<file path="config.mk">
export PLATFORM = asap7
export DESIGN_NAME = odpc_redundancy_ctrl_flat
export DESIGN_NICKNAME = d
export VERILOG_FILES = /design/src/rtl/odpc_pkg.sv /design/src/rtl/odpc_redundancy_ctrl_if.sv /design/src/rtl/odpc_vote3.sv /design/src/rtl/odpc_redundancy_ctrl.sv /design/src/flat_wrapper.sv
export SDC_FILE = /design/constraint.sdc
export NUM_CORES = 1
export LEC_CHECK = 0
export BUFFER_PORTS_ARGS = -buffer_cell BUFx2_ASAP7_75t_R
export CAP_MARGIN = 10
export CELL_PAD_IN_SITES_DETAIL_PLACEMENT = 1
export CELL_PAD_IN_SITES_GLOBAL_PLACEMENT = 2
export CORE_ASPECT_RATIO = 1.5
export CORE_MARGIN = 0.5
export CORE_UTILIZATION = 42
export CORNER = BC
export DETAILED_ROUTE_END_ITERATION = 6
export HOLD_SLACK_MARGIN = 12.0
export MAX_ROUTING_LAYER = M5
export PLACE_DENSITY_LB_ADDON = 0.1
export SLEW_MARGIN = 20
export SYNTH_ARGS = -nofsm -noshare
export SYNTH_HDL_FRONTEND = slang
export SYNTH_SLANG_ARGS = --single-unit
export TNS_END_PERCENT = 20
</file>
<file path="constraint.sdc">
# times in ps, capacitances in fF
create_clock -name clk -period 410 [get_ports clk]
set_input_delay 20.5 -clock clk [delete_from_list [all_inputs] [get_ports clk]]
set_output_delay 20.5 -clock clk [all_outputs]
set_load 5 [all_outputs]
</file>
<file path="src/rtl/odpc_pkg.sv">
// Shared definitions for the ODPC redundancy controller.
// Provides default widths, the FSM state enumeration and the status codes.
package odpc_pkg;

  localparam int unsigned DEF_DATA_W     = 16;
  localparam int unsigned DEF_PE_TIMEOUT = 64;
  localparam int unsigned DEF_CNT_W      = 8;

  typedef enum logic [2:0] {
    S_IDLE  = 3'd0,
    S_RUN_A = 3'd1,
    S_RUN_B = 3'd2,
    S_RUN_C = 3'd3,
    S_OUT   = 3'd4
  } state_t;

  typedef logic [1:0] status_t;

  localparam status_t ST_CLEAN  = 2'b00;
  localparam status_t ST_CORR   = 2'b01;
  localparam status_t ST_UNCORR = 2'b10;
  localparam status_t ST_TMO    = 2'b11;

endpackage

</file>
<file path="src/rtl/odpc_redundancy_ctrl_if.sv">
// Bus bundle between the controller, the operand source, the PE and the
// result consumer.
//   master : controller side (drives in_ready, pe_start/pe_op, out_*)
//   slave  : environment side (drives in_valid/in_data, pe_done/pe_data/pe_msb, out_ready)
interface odpc_redundancy_ctrl_if
  import odpc_pkg::*;
#(
  parameter int unsigned DATA_W = DEF_DATA_W
);

  logic              in_valid;
  logic              in_ready;
  logic [DATA_W-1:0] in_data;

  logic              pe_start;
  logic [DATA_W-1:0] pe_op;
  logic              pe_done;
  logic [DATA_W-1:0] pe_data;
  logic              pe_msb;

  logic              out_valid;
  logic              out_ready;
  logic [DATA_W-1:0] out_data;
  logic              out_msb;
  logic [1:0]        out_status;

  modport master (
    input  in_valid, in_data, pe_done, pe_data, pe_msb, out_ready,
    output in_ready, pe_start, pe_op, out_valid, out_data, out_msb, out_status
  );

  modport slave (
    output in_valid, in_data, pe_done, pe_data, pe_msb, out_ready,
    input  in_ready, pe_start, pe_op, out_valid, out_data, out_msb, out_status
  );

endinterface

</file>
<file path="src/rtl/odpc_vote3.sv">
// Combinational 3-way bitwise majority vote with pairwise match flags.
//   a, b, c : candidate words
//   maj_c   : bitwise majority of a, b, c
//   a_eq_b, c_eq_a, c_eq_b : exact-match flags
module odpc_vote3 #(
  parameter int unsigned W = 17
) (
  input  logic [W-1:0] a,
  input  logic [W-1:0] b,
  input  logic [W-1:0] c,
  output logic [W-1:0] maj_c,
  output logic         a_eq_b,
  output logic         c_eq_a,
  output logic         c_eq_b
);

  assign maj_c  = (a & b) | (a & c) | (b & c);
  assign a_eq_b = (a == b);
  assign c_eq_a = (c == a);
  assign c_eq_b = (c == b);

endmodule

</file>
<file path="src/rtl/odpc_redundancy_ctrl.sv">
// Time-redundant execution controller: runs the PE twice per operand,
// compares, runs a third pass and votes on mismatch, aborts a pass that
// exceeds PE_TIMEOUT cycles, and delivers result + status downstream.
//   clk, rst_n : clock, asynchronous active-low reset
//   bus        : operand in / PE control / result out (master modport)
//   err_count  : saturating count of delivered non-clean results
module odpc_redundancy_ctrl
  import odpc_pkg::*;
#(
  parameter int unsigned DATA_W     = DEF_DATA_W,
  parameter int unsigned PE_TIMEOUT = DEF_PE_TIMEOUT,
  parameter int unsigned CNT_W      = DEF_CNT_W
) (
  input  logic                       clk,
  input  logic                       rst_n,
  odpc_redundancy_ctrl_if.master     bus,
  output logic [CNT_W-1:0]           err_count
);

  localparam int unsigned WORD_W = DATA_W + 1;
  localparam int unsigned TMO_W  = $clog2(PE_TIMEOUT + 1);

  state_t              state_q, state_d;
  logic [DATA_W-1:0]   pe_op_q, pe_op_d;
  logic                pe_start_q, pe_start_d;
  logic                in_ready_q, in_ready_d;
  logic                out_valid_q, out_valid_d;
  logic [DATA_W-1:0]   out_data_q, out_data_d;
  logic                out_msb_q, out_msb_d;
  status_t             out_status_q, out_status_d;
  logic [WORD_W-1:0]   slot_a_q, slot_a_d;
  logic [WORD_W-1:0]   slot_b_q, slot_b_d;
  logic [WORD_W-1:0]   slot_c_q, slot_c_d;
  logic [TMO_W-1:0]    tmo_q, tmo_d;
  logic [CNT_W-1:0]    err_q, err_d;

  logic [WORD_W-1:0]   pe_word;
  logic [WORD_W-1:0]   vote_b;
  logic [WORD_W-1:0]   maj;
  logic                a_eq_b, c_eq_a, c_eq_b;
  logic                done_ok;
  logic                expired;

  assign pe_word = {bus.pe_msb, bus.pe_data};
  // pe_start is high only in the first cycle of a RUN state; done is ignored then.
  assign done_ok = bus.pe_done && !pe_start_q;
  assign expired = (tmo_q == TMO_W'(PE_TIMEOUT));
  // In RUN_B the live PE result stands in for slot B so the compare is same-cycle.
  assign vote_b  = (state_q == S_RUN_B) ? pe_word : slot_b_q;

  odpc_vote3 #(.W(WORD_W)) u_vote (
    .a      (slot_a_q),
    .b      (vote_b),
    .c      (pe_word),
    .maj_c  (maj),
    .a_eq_b (a_eq_b),
    .c_eq_a (c_eq_a),
    .c_eq_b (c_eq_b)
  );

  // State and output registers.
  always_ff @(posedge clk or negedge rst_n) begin
    if (!rst_n) begin
      state_q      <= S_IDLE;
      pe_op_q      <= '0;
      pe_start_q   <= 1'b0;
      in_ready_q   <= 1'b1;
      out_valid_q  <= 1'b0;
      out_data_q   <= '0;
      out_msb_q    <= 1'b0;
      out_status_q <= ST_CLEAN;
      slot_a_q     <= '0;
      slot_b_q     <= '0;
      slot_c_q     <= '0;
      tmo_q        <= '0;
      err_q        <= '0;
    end else begin
      state_q      <= state_d;
      pe_op_q      <= pe_op_d;
      pe_start_q   <= pe_start_d;
      in_ready_q   <= in_ready_d;
      out_valid_q  <= out_valid_d;
      out_data_q   <= out_data_d;
      out_msb_q    <= out_msb_d;
      out_status_q <= out_status_d;
      slot_a_q     <= slot_a_d;
      slot_b_q     <= slot_b_d;
      slot_c_q     <= slot_c_d;
      tmo_q        <= tmo_d;
      err_q        <= err_d;
    end
  end

  // Next-state and next-output logic.
  always_comb begin
    state_d      = state_q;
    pe_op_d      = pe_op_q;
    pe_start_d   = 1'b0;
    in_ready_d   = in_ready_q;
    out_valid_d  = out_valid_q;
    out_data_d   = out_data_q;
    out_msb_d    = out_msb_q;
    out_status_d = out_status_q;
    slot_a_d     = slot_a_q;
    slot_b_d     = slot_b_q;
    slot_c_d     = slot_c_q;
    tmo_d        = tmo_q;
    err_d        = err_q;

    unique case (state_q)
      S_IDLE: begin
        if (bus.in_valid && in_ready_q) begin
          pe_op_d    = bus.in_data;
          pe_start_d = 1'b1;
          in_ready_d = 1'b0;
          tmo_d      = '0;
          state_d    = S_RUN_A;
        end
      end

      S_RUN_A, S_RUN_B, S_RUN_C: begin
        tmo_d = TMO_W'(tmo_q + 1'b1);
        if (done_ok) begin
          tmo_d = '0;
          if (state_q == S_RUN_A) begin
            slot_a_d   = pe_word;
            pe_start_d = 1'b1;
            state_d    = S_RUN_B;
          end else if (state_q == S_RUN_B) begin
            slot_b_d = pe_word;
            if (a_eq_b) begin
              out_data_d   = slot_a_q[DATA_W-1:0];
              out_msb_d    = slot_a_q[DATA_W];
              out_status_d = ST_CLEAN;
              out_valid_d  = 1'b1;
              state_d      = S_OUT;
            end else begin
              pe_start_d = 1'b1;
              state_d    = S_RUN_C;
            end
          end else begin
            slot_c_d     = pe_word;
            out_data_d   = maj[DATA_W-1:0];
            out_msb_d    = maj[DATA_W];
            out_status_d = (c_eq_a || c_eq_b) ? ST_CORR : ST_UNCORR;
            out_valid_d  = 1'b1;
            state_d      = S_OUT;
          end
        end else if (expired) begin
          out_data_d   = '0;
          out_msb_d    = 1'b0;
          out_status_d = ST_TMO;
          out_valid_d  = 1'b1;
          state_d      = S_OUT;
        end
      end

      S_OUT: begin
        if (bus.out_ready) begin
          out_valid_d = 1'b0;
          in_ready_d  = 1'b1;
          state_d     = S_IDLE;
          if ((out_status_q != ST_CLEAN) && (err_q != {CNT_W{1'b1}})) begin
            err_d = CNT_W'(err_q + 1'b1);
          end
        end
      end

      default: begin
        state_d     = S_IDLE;
        in_ready_d  = 1'b1;
        out_valid_d = 1'b0;
      end
    endcase
  end

  assign bus.in_ready   = in_ready_q;
  assign bus.pe_start   = pe_start_q;
  assign bus.pe_op      = pe_op_q;
  assign bus.out_valid  = out_valid_q;
  assign bus.out_data   = out_data_q;
  assign bus.out_msb    = out_msb_q;
  assign bus.out_status = out_status_q;
  assign err_count      = err_q;

endmodule

</file>
<file path="src/flat_wrapper.sv">
// flat-port wrapper written by rule: the top's interface ports become plain ports
module odpc_redundancy_ctrl_flat import odpc_pkg::*;
#(
  parameter int unsigned DATA_W     = DEF_DATA_W,
  parameter int unsigned PE_TIMEOUT = DEF_PE_TIMEOUT,
  parameter int unsigned CNT_W      = DEF_CNT_W
)
  (clk, rst_n, err_count, bus_in_valid, bus_in_data, bus_pe_done, bus_pe_data, bus_pe_msb, bus_out_ready, bus_in_ready, bus_pe_start, bus_pe_op, bus_out_valid, bus_out_data, bus_out_msb, bus_out_status);
  odpc_redundancy_ctrl_if #(.DATA_W(DATA_W)) bus_i ();
  input  logic clk;
  input  logic rst_n;
  output logic [CNT_W-1:0] err_count;
  input wire logic [$bits(bus_i.in_valid)-1:0] bus_in_valid;
  input wire logic [$bits(bus_i.in_data)-1:0] bus_in_data;
  input wire logic [$bits(bus_i.pe_done)-1:0] bus_pe_done;
  input wire logic [$bits(bus_i.pe_data)-1:0] bus_pe_data;
  input wire logic [$bits(bus_i.pe_msb)-1:0] bus_pe_msb;
  input wire logic [$bits(bus_i.out_ready)-1:0] bus_out_ready;
  output wire logic [$bits(bus_i.in_ready)-1:0] bus_in_ready;
  output wire logic [$bits(bus_i.pe_start)-1:0] bus_pe_start;
  output wire logic [$bits(bus_i.pe_op)-1:0] bus_pe_op;
  output wire logic [$bits(bus_i.out_valid)-1:0] bus_out_valid;
  output wire logic [$bits(bus_i.out_data)-1:0] bus_out_data;
  output wire logic [$bits(bus_i.out_msb)-1:0] bus_out_msb;
  output wire logic [$bits(bus_i.out_status)-1:0] bus_out_status;
  assign bus_i.in_valid = bus_in_valid;
  assign bus_i.in_data = bus_in_data;
  assign bus_i.pe_done = bus_pe_done;
  assign bus_i.pe_data = bus_pe_data;
  assign bus_i.pe_msb = bus_pe_msb;
  assign bus_i.out_ready = bus_out_ready;
  assign bus_in_ready = bus_i.in_ready;
  assign bus_pe_start = bus_i.pe_start;
  assign bus_pe_op = bus_i.pe_op;
  assign bus_out_valid = bus_i.out_valid;
  assign bus_out_data = bus_i.out_data;
  assign bus_out_msb = bus_i.out_msb;
  assign bus_out_status = bus_i.out_status;
  odpc_redundancy_ctrl #(.DATA_W(DATA_W), .PE_TIMEOUT(PE_TIMEOUT), .CNT_W(CNT_W)) u_core (.clk(clk), .rst_n(rst_n), .bus(bus_i), .err_count(err_count));
endmodule
</file>
==> results.txt, run 1 <==
The run finished with clean final reports. The weighted congestion reported at the end of routability-driven placement came out at roughly 0.6. The worst IR drop on VDD is 5449 uV. In this run, synthesis produced a sequential element count of 90.

The logic depth of the worst register-to-register path came out at 8. The H-tree depth reported by CTS came out at 3. The delay contributed by the slowest stage of the critical path is a little over 60 ps. Sequential elements use 40.69% of the synthesized area.

After detailed routing, the average wire length per cell comes to between 2 and 2.5 um. At the worst endpoint, the arrival time is a little under 400 ps. The starting DRC count in detailed routing is between 100 and 150. Entering global routing, the biggest net connects 36 pins. The row count is 63. In this run the tightest slew margin relative to its limit is between 50% and 60%. Following the worst setup path forward leads to its endpoint at u_core.bus.out_data[2].

The area of the die came out at 229.5 um2. The max-slew violation total from the final report came out at 0. The required time at the worst-slack endpoint is around 450 ps. The die is around 13 um wide. The post-synth design cell area is 83.85 um2. The maximum clock frequency is 2876 MHz. The cell area power density is approximately 20000 mW/mm2. The tree is rooted in a BUFx4. The instance count of the mapped netlist came out at between 600 and 700. The peak fanout along the critical path is 21. The total setup buffers inserted after CTS came out at 0.

The region available for standard cell placement spans slightly below 200 um2. The total track usage is ~16%. The endpoint class of the critical path is a register. The type of element launching the critical path is a register. The number of diodes came out at 0. The path type of the worst min-delay path is primary input to register.

In this run the critical register-to-register path is captured at u_core.bus.out_data[2]. The total iterations of the first detailed-routing run came out at 3. The highest-delay cell along the critical path is DFFASRHQNx1.

The latest clock arrival within the worst-skew pair came out at around 52 ps. Setup repair after global routing left no endpoint under its margin. The final total negative setup slack came out at 0 ps. The slew at the pin closest to its max-slew limit came out at roughly 140 ps. The number of failing setup endpoints in the final timing report came out at 0. The average footprint of a synthesized cell came out at between 0.1 and 0.15 um2.

The post-cts sizing count came out at 0. The routed layout has around 6900 vias. After clock tree synthesis, the clock-pin slew on the worst setup and hold paths is about 24 ps. The buffers plus inverters on the worst setup path is 0. The post-route minimum period is 347.8 ps. The setup skew after layout is 4.627 ps. The remaining number of nets flagged by the antenna check after routing came out at 0. The total wirelength of the detailed-routed design is between 2000 and 2500 um. The post-route worst hold slack is about 15 ps. The placed instances occupy a cell area of around 95 um2. The leakage power total is about 0.054 uW. The power consumption came out at 2072 uW. The DRC violation count after routing came out at 0. The number of logic stages on the critical path including buffering came out at 8. The I/O pin count is 84. The finished cells cover 104.3 um2. The number of sinks handled by clock tree synthesis came out at 90. The first-pass GRT wire length is 3496 um. The floorplan die height came out at about 18 um. The critical path class is register to register. The worst-case register-to-register setup slack is roughly 62 ps. The initial utilization of the core area, before any placement, comes to a little over two fifths. The area growth from synthesis to layout is 24.34%.

The post-layout net count came out at about 930. The number of buffers inserted by port buffering came out at between 80 and 90. The count of unique library cells instantiated by Yosys came out at 33. Global routing finished with a remaining overflow of 0. The number of global-route vias before repair came out at ~6700. The number of max-cap violations came out at 0. Broken down by cell family, the worst path's largest delay share belongs to simple AND/OR/NAND/NOR gates. Once detailed placement completed, the half-perimeter wirelength came to between 1500 and 2000 um. In this run the worst setup path begins at u_core.state_q[0]. The startpoint identified for the worst register-to-register timing path is u_core.state_q[0]. The critical path goes through NAND2x1, OA211x2, OR3x1, OR4x1, OR5x1, NOR3x1, NOR2x2, OAI21x1. At the end of the flow the core is filled with cells to between 50 and 60%. The number of cells on the worst hold path came out at 5. The final worst-path cycle share came out at between 80% and 90%. The total CTS buffers is 9.

The number of hold violations in the final report came out at 0. For this run, the number of Yosys warnings is 1. The maximum clock insertion buffer count came out at 2. TritonCTS built the clock tree.

In the routed layout, each cell is associated on average with a via count of 6.688. In the final layout, the share of cells above drive strength 1 is approximately two fifths.
==> placed cells by master, fill, tap and decap left out, types with 27 or more instances in the layout <==
master	n
OR3x1	44
BUFx2	178
AND2x2	51
DFFASRHQNx1	90
AO21x1	101
INVx1	89
NOR2x1	38
TIEHIx1	90
XNOR2x2	27
OAI21x1	35
==> state kept, by name (all words and copies together) (netlist names) <==
signal,flops
u_core.slot_a_q,17
u_core.bus.pe_op,16
u_core.bus.out_valid,1
u_core.bus.in_ready,1
u_core.tmo_q,7
u_core.bus.out_msb,1
u_core.bus.pe_start,1
u_core.slot_b_q,17
u_core.bus.out_data,16
u_core.bus.out_status,2
u_core.err_count,8
u_core.state_q,3
==> logic make-up (layout without fill, tap and decap cells) <==
kind of cell / Yosys count / in the layout / share of synthesized area [%]
AOI/OAI and AO/OA: 196 / 196 / 23.60
other: 1 / 90 / 0.05216
DFF: 90 / 90 / 40.69
xor gates and xnor gates: 27 / 27 / 5.164
and+or+nand+nor: 202 / 202 / 21.96
buffers and inverters: 131 / 296 / 8.538
==> cell type report <==
type                            instances  area, um2
Tie cell                               90      3.937
Inverter                               91      4.010
Fill cell                            1485      90.47
Clock inverter                          6     0.9914
Tap cell                              126      3.674
Multi-Input combinational cell        425      42.53
Sequential cell                        90      34.12
Clock buffer                           10     0.9914
Timing Repair Buffer                  189      14.01
==> what timing repair did <==
action                     in CTS  in global routing
hold endpoints to repair      103                  9
hold buffers                   88                  6
setup endpoints to repair       0                  0
==> worst min-delay path by stage <==
stage / slack (ps) / from / endpoint
2_1_floorplan: -5 / rst_n / u_core.bus.in_ready
3_3_place_gp: 35 / bus_in_data[5] / u_core.bus.pe_op[5]
3_5_place_dp: 36 / bus_in_data[5] / u_core.bus.pe_op[5]
4_1_cts: 12 / bus_out_ready / u_core.bus.out_valid
5_1_grt: 12 / bus_in_data[10] / u_core.bus.pe_op[10]
6_report: 15 / bus_in_data[9] / u_core.bus.pe_op[9]
==> routing by layer <==
| metal | wire [um] | track usage, % | part of all wire [%] |
|---|---|---|---|
| M7 | 0 | - | 0 |
| M6 | 0 | - | 0 |
| M5 | 42 | 2.780 | 1.8 |
| M4 | 123 | 1.917 | 5.4 |
| M3 | 1294 | 28.61 | 57 |
| M2 | 811 | 26.46 | 36 |
==> report_power, final <==
part | switching [uW] | internal, uW | total, uW
combinational | 623 | 592 | 1220
clock | 130 | 67.3 | 198
sequential | 158 | 501 | 659
==> cell usage after synthesis <==
cell	instances	area (um2)
AND2x4	1	0.1458
BUFx6f	1	0.1458
AO21x1	101	8.835
AND5x1	1	0.1166
NOR2x1	38	3.324
OR4x1	9	0.9185
NOR3x1	1	0.1604
INVx2	2	0.1166
INVx1	89	3.893
OAI21x1	35	4.082
AO32x1	1	0.1166
OR5x1	11	1.283
NOR2x2	1	0.1458
DFFASRHQNx1	90	34.12
TIEHIx1	1	0.04374
AO221x1	1	0.1458
NAND2x1	20	1.750
BUFx3	2	0.1750
AND3x1	12	1.050
AND2x2	51	4.461
AND4x1	5	0.5103
OA21x2	23	2.347
AOI21x1	4	0.4666
OAI22x1	3	0.4374
BUFx2	34	2.479
AOI22x1	1	0.1458
OR3x1	44	3.849
XNOR2x2	27	4.330
OA211x2	24	2.799
AO22x1	2	0.2624
BUFx4f	3	0.3499
OA22x2	1	0.1458
OR2x2	8	0.6998
==> worst min-delay path, cell delays in order <==
cell    delay, ps
BUFx2          10
BUFx2          12
BUFx2          12
AO21x1         14
BUFx2          13
==> through the flow <==
step	setup slack, ps	std cells
global placement	81.32	917
floorplan	119.7	736
CTS	70.25	1021
global route	55.07	1027
finish	62.25	1027
detailed placement	73.75	917
(Power assumes the default switching activity.)
==> inputs of run 2 (changes only) <==
ABC_AREA = 1   (was unset)
CORE_UTILIZATION = 39   (was 42)
clock period = 360 ps   (was 410 ps; I/O delays follow)
==> run 2 against run 1 <==
Global-route usage decreased by 2.2 points. Count of clock-buffer cells in the layout increased by 2. Sequential power increased by 15%. Sequential cell count unchanged. Die area increased by 27%. Critical path depth increased by 4. Hold slack got worse by 0.97 ps. Wire length increased by 9.4%. Synthesized cell count increased by 22%. Via count increased by 9.7%. Clock skew decreased by 0.92 ps. Register-to-register slack got worse by 43 ps. Largest cell class unchanged. Largest power group unchanged.
==> results.txt, run 2 <==
The average wire length per cell after detail routing is 2.089 um (-5.5%). The floorplan die height came out at 20.66 um (+13%). The detailed placer's ending HPWL is 1850 um (+16%).

The die width came to 14.11 um (+13%). The number of diodes came out at 0 (unchanged). The register bit count reported by yosys is 90 (unchanged). The via total after detailed routing is 7536 (+9.7%). The clock root buffer is BUFx4. The clock transition at the registers of the reported paths was 23 ps (about the same). The row count came out at 72 (+14%). The register area is 34.12 um2 (unchanged). The number of buffers inserted by port buffering came to 83 (unchanged). The H-tree depth reported by CTS is 3 (unchanged).

The post-layout net count came out at 1078 (+15%). In this run the critical register-to-register path is launched from u_core.state_q[2]. The portion of synthesized cell area occupied by the leading cell type is 33.93% (-6.8 points). The worst IR drop on VDD is 5358 uV (-1.7%). The library cell used most frequently in the layout, excluding fill and tap cells, is BUFx2.

The worst setup path is captured at a register. The average footprint of a synthesized cell is 0.1274 um2 (-1.7%). The area used by multi-input combinational logic came out at 55.97 um2 (+32%).

TritonCTS built the clock tree. The largest registers in the layout are u_core.slot_a_q (17), u_core.slot_b_q (17). The post-route non-filler standard cell count is 1189 (+16%). The critical path is of the register to register type. By count the netlist is led by INVx1 (124), DFFASRHQNx1 (90), NAND2x1 (88). In this run the critical register-to-register path is captured at u_core.bus.out_data[6]. The total CTS buffers is 9 (unchanged). The power consumption came out at 2945 uW (+42%).

The max-slew violation total from the final report came to 0 (unchanged). The post-synth design cell area came to 100.5 um2 (+20%). The combinational share of power is 65.5% (+6.8 points). The internal power of the cells is 1443 uW (+24%). The number of cells on the worst hold path is 5 (unchanged). The number of failing setup endpoints in the final timing report is 0 (unchanged). The instance count of the mapped netlist was 789 (+22%). The relative slew slack came out at 64.34% (+7.7 points). The starting density of the core came out at 39.58% (-3.5 points). The I/O pin count was 84 (unchanged). The slew at the pin closest to its max-slew limit is 114.1 ps (-24.62 ps). The area of the die is 291.5 um2 (+27%).

The post-route worst hold slack came to 13.61 ps (-0.9675 ps). The part of the power in the clock network is 8.7% (-0.8 points). The filler cell count in the final layout came out at 1823 (+23%). The leakage power total is 0.06056 uW (+13%). The total iterations of the first detailed-routing run was 3 (unchanged).

The pin count of the biggest net entering global routing is 46 (+28%). The final total negative setup slack came out at 0 ps (unchanged). The number of cells after detailed placement came out at 1068 (+16%). Among all flip-flop cells after synthesis, the most frequent one is DFFASRHQNx1. On the critical path, the stage with the largest delay is an instance of DFFASRHQNx1.

The share of cells above drive strength 1 was 28.33% (-9.7 points). The share of the yosys chip area belonging to registers is 33.93% (-6.8 points). The setup skew after layout came out at 3.706 ps (-0.9202 ps).

The latest clock arrival within the worst-skew pair came out at 51 ps (about the same). The global-route congestion overflow total came out at 0 (unchanged). The run finished with clean final reports. In the layout the commonest cells are BUFx2 (188), INVx1 (124), DFFASRHQNx1 (90), TIEHIx1 (90), NAND2x1 (88).

The number of max-cap violations came out at 0 (unchanged). The worst hold path terminates at u_core.slot_b_q[3]. The arrival time of data at the critical path endpoint is 378 ps (-6 ps). The count of unique library cells instantiated by Yosys is 37 (+12%). The post-cts sizing count came out at 0 (unchanged). The peak fanout along the critical path came out at 20 (-4.8%). The weighted congestion reported at the end of routability-driven placement came out at 0.5953 (+0.81%).

Setup repair after global routing left no endpoint under its margin. The cell area power density came out at 24300 mW/mm2 (+22%). The required time at the worst-slack endpoint is 397 ps (-49 ps). After synthesis, the cell types taking the most area are DFFASRHQNx1 (34%), NAND3x1 (8.6%), NAND2x1 (7.7%). The number of global-route vias before repair is 7569 (+14%). The first-pass GRT wire length came to 3905 um (+12%). The share of synthesized flip-flops with an asynchronous set or reset is 100.0% (unchanged).

The cell with the most instances after synthesis is INVx1. The remaining number of nets flagged by the antenna check after routing came out at 0 (unchanged). The worst setup path is launched from a register.

The logic depth of the worst register-to-register path is 12 (+4). The total wirelength of the detailed-routed design is 2484 um (+9.4%). The post-route minimum period is 341.0 ps (-6.709 ps).

The final worst-path cycle share came to 94.73% (+9.9 points). The total track usage came out at 13.98% (-2.2 points). The switching power is 1502 uW (+65%). The maximum clock frequency came to 2932 MHz (+2.0%).

The switching share of power is 51.00% (+7.0 points). The startpoint of the worst hold path is bus_pe_data[3]. The worst-case register-to-register setup slack came out at 19 ps (-43 ps). The tightest min-delay check is of the primary input to register type. The via density per instance came to 6.338 (-5.2%). The DRC violation count after routing is 0 (unchanged).

From synthesis to final layout, the design area changed by 20.52%. The number of hold violations in the final report came out at 0 (unchanged). The area of the core region is 254.0 um2 (+30%). The fraction of power consumed by sequential logic is 25.8% (-6.0 points). The starting DRC count in detailed routing is 80 (-29%).

The number of sinks handled by clock tree synthesis came out at 90 (unchanged). The Yosys warning count is 1 (unchanged). The delay contributed by the slowest stage of the critical path is 76 ps (+16 ps). The signal on the critical path passes through NAND3x2, BUFx6f, NOR2x1, OAI21x1, NAND2x1, NAND2x1, NOR2x1, NAND3x1, OAI21x1, NAND2x2, OAI21x1, NAND2x1.

The maximum clock insertion buffer count came out at 2 (unchanged). The largest area contributor in the synthesized netlist is DFFASRHQNx1.
## run 2: changes by cell type in the layout (fill, tap and decap cells not counted), moves of 34 or more
cell     before  now
INVx1        89  124
AOI21x1       4   38
NAND2x1      20   88
NAND3x1       0   54
OR3x1        44    0
AND2x2       51   15
## run 2: per-stage QoR
stage / area [um2] / utilization, % / worst slack [ps]
global placement: 111.7 / 43.95 / 28.93
floorplan: 104.4 / - / 95.13
global route: 121.2 / 47.70 / 2.776
finish: 121.2 / 47.70 / 18.96
CTS: 121.2 / 47.70 / 20.92
detailed placement: 111.7 / 43.95 / 24.28
## run 2: area by class of cell
type	count	area share, %
Clock inverter	4	0.3008
Clock buffer	12	1.239
Tap cell	144	3.465
Multi-Input combinational cell	518	46.19
Timing Repair Buffer	205	12.78
Inverter	126	4.620
Sequential cell	90	28.16
Tie cell	90	3.249
## run 2: kinds of logic after synthesis
| logic type | after synthesis | synth area share (%) |
|---|---|---|
| and+or+nand+nor | 278 | 29.06 |
| AOI/OAI and AO/OA | 219 | 23.26 |
| xor gates and xnor gates | 21 | 3.350 |
| DFF | 90 | 33.93 |
| buffers and inverters | 180 | 10.35 |
| other | 1 | 0.04350 |
## run 2: routing by layer
layer	wire length, um	global-route usage [%]	up-vias	part of all wire, %
M5	61	2.731	0	2.5
M6	0	-	0	0
M7	0	-	-	0
M2	881	21.79	4271	35
M4	109	1.351	58	4.4
M1	-	-	2961	-
M3	1432	25.50	246	58
## run 2: worst max path at each step
stage / from / endpoint / slack, ps / cells after the start
6_report: u_core.state_q[2] / u_core.bus.out_data[6] / 19 / 12
5_1_grt: u_core.state_q[2] / u_core.bus.out_msb / 3 / 12
3_5_place_dp: u_core.state_q[2] / u_core.bus.out_msb / 24 / 11
3_3_place_gp: u_core.state_q[2] / u_core.bus.out_data[12] / 29 / 11
2_1_floorplan: u_core.state_q[2] / u_core.bus.out_status[0] / 95 / 14
4_1_cts: u_core.state_q[2] / u_core.bus.out_msb / 21 / 11
## run 2: repair_timing
action / 4_1_cts / 5_1_grt
hold buffers: 105 / 0
endpoints found under the hold margin: 88 / 0
setup buffers: 0 / 0
## run 2: power groups by stage
stage                     logic, uW  registers (uW)  clock network (uW)
after floorplan                1690             699                   0
after global placement         1850             768                   0
after detailed placement       1870             772                   0
after CTS                      1940             760                 261
after global routing           2020             771                 272
final                          1930             759                 257
## run 2: critical path: cells and delay by family, from the launching register on
kind,cells,cell delay [ps]
buffers and inverters,1,26
flip-flops,1,76
AO/OA/AOI/OAI,3,42
AND/OR/NAND/NOR,8,165
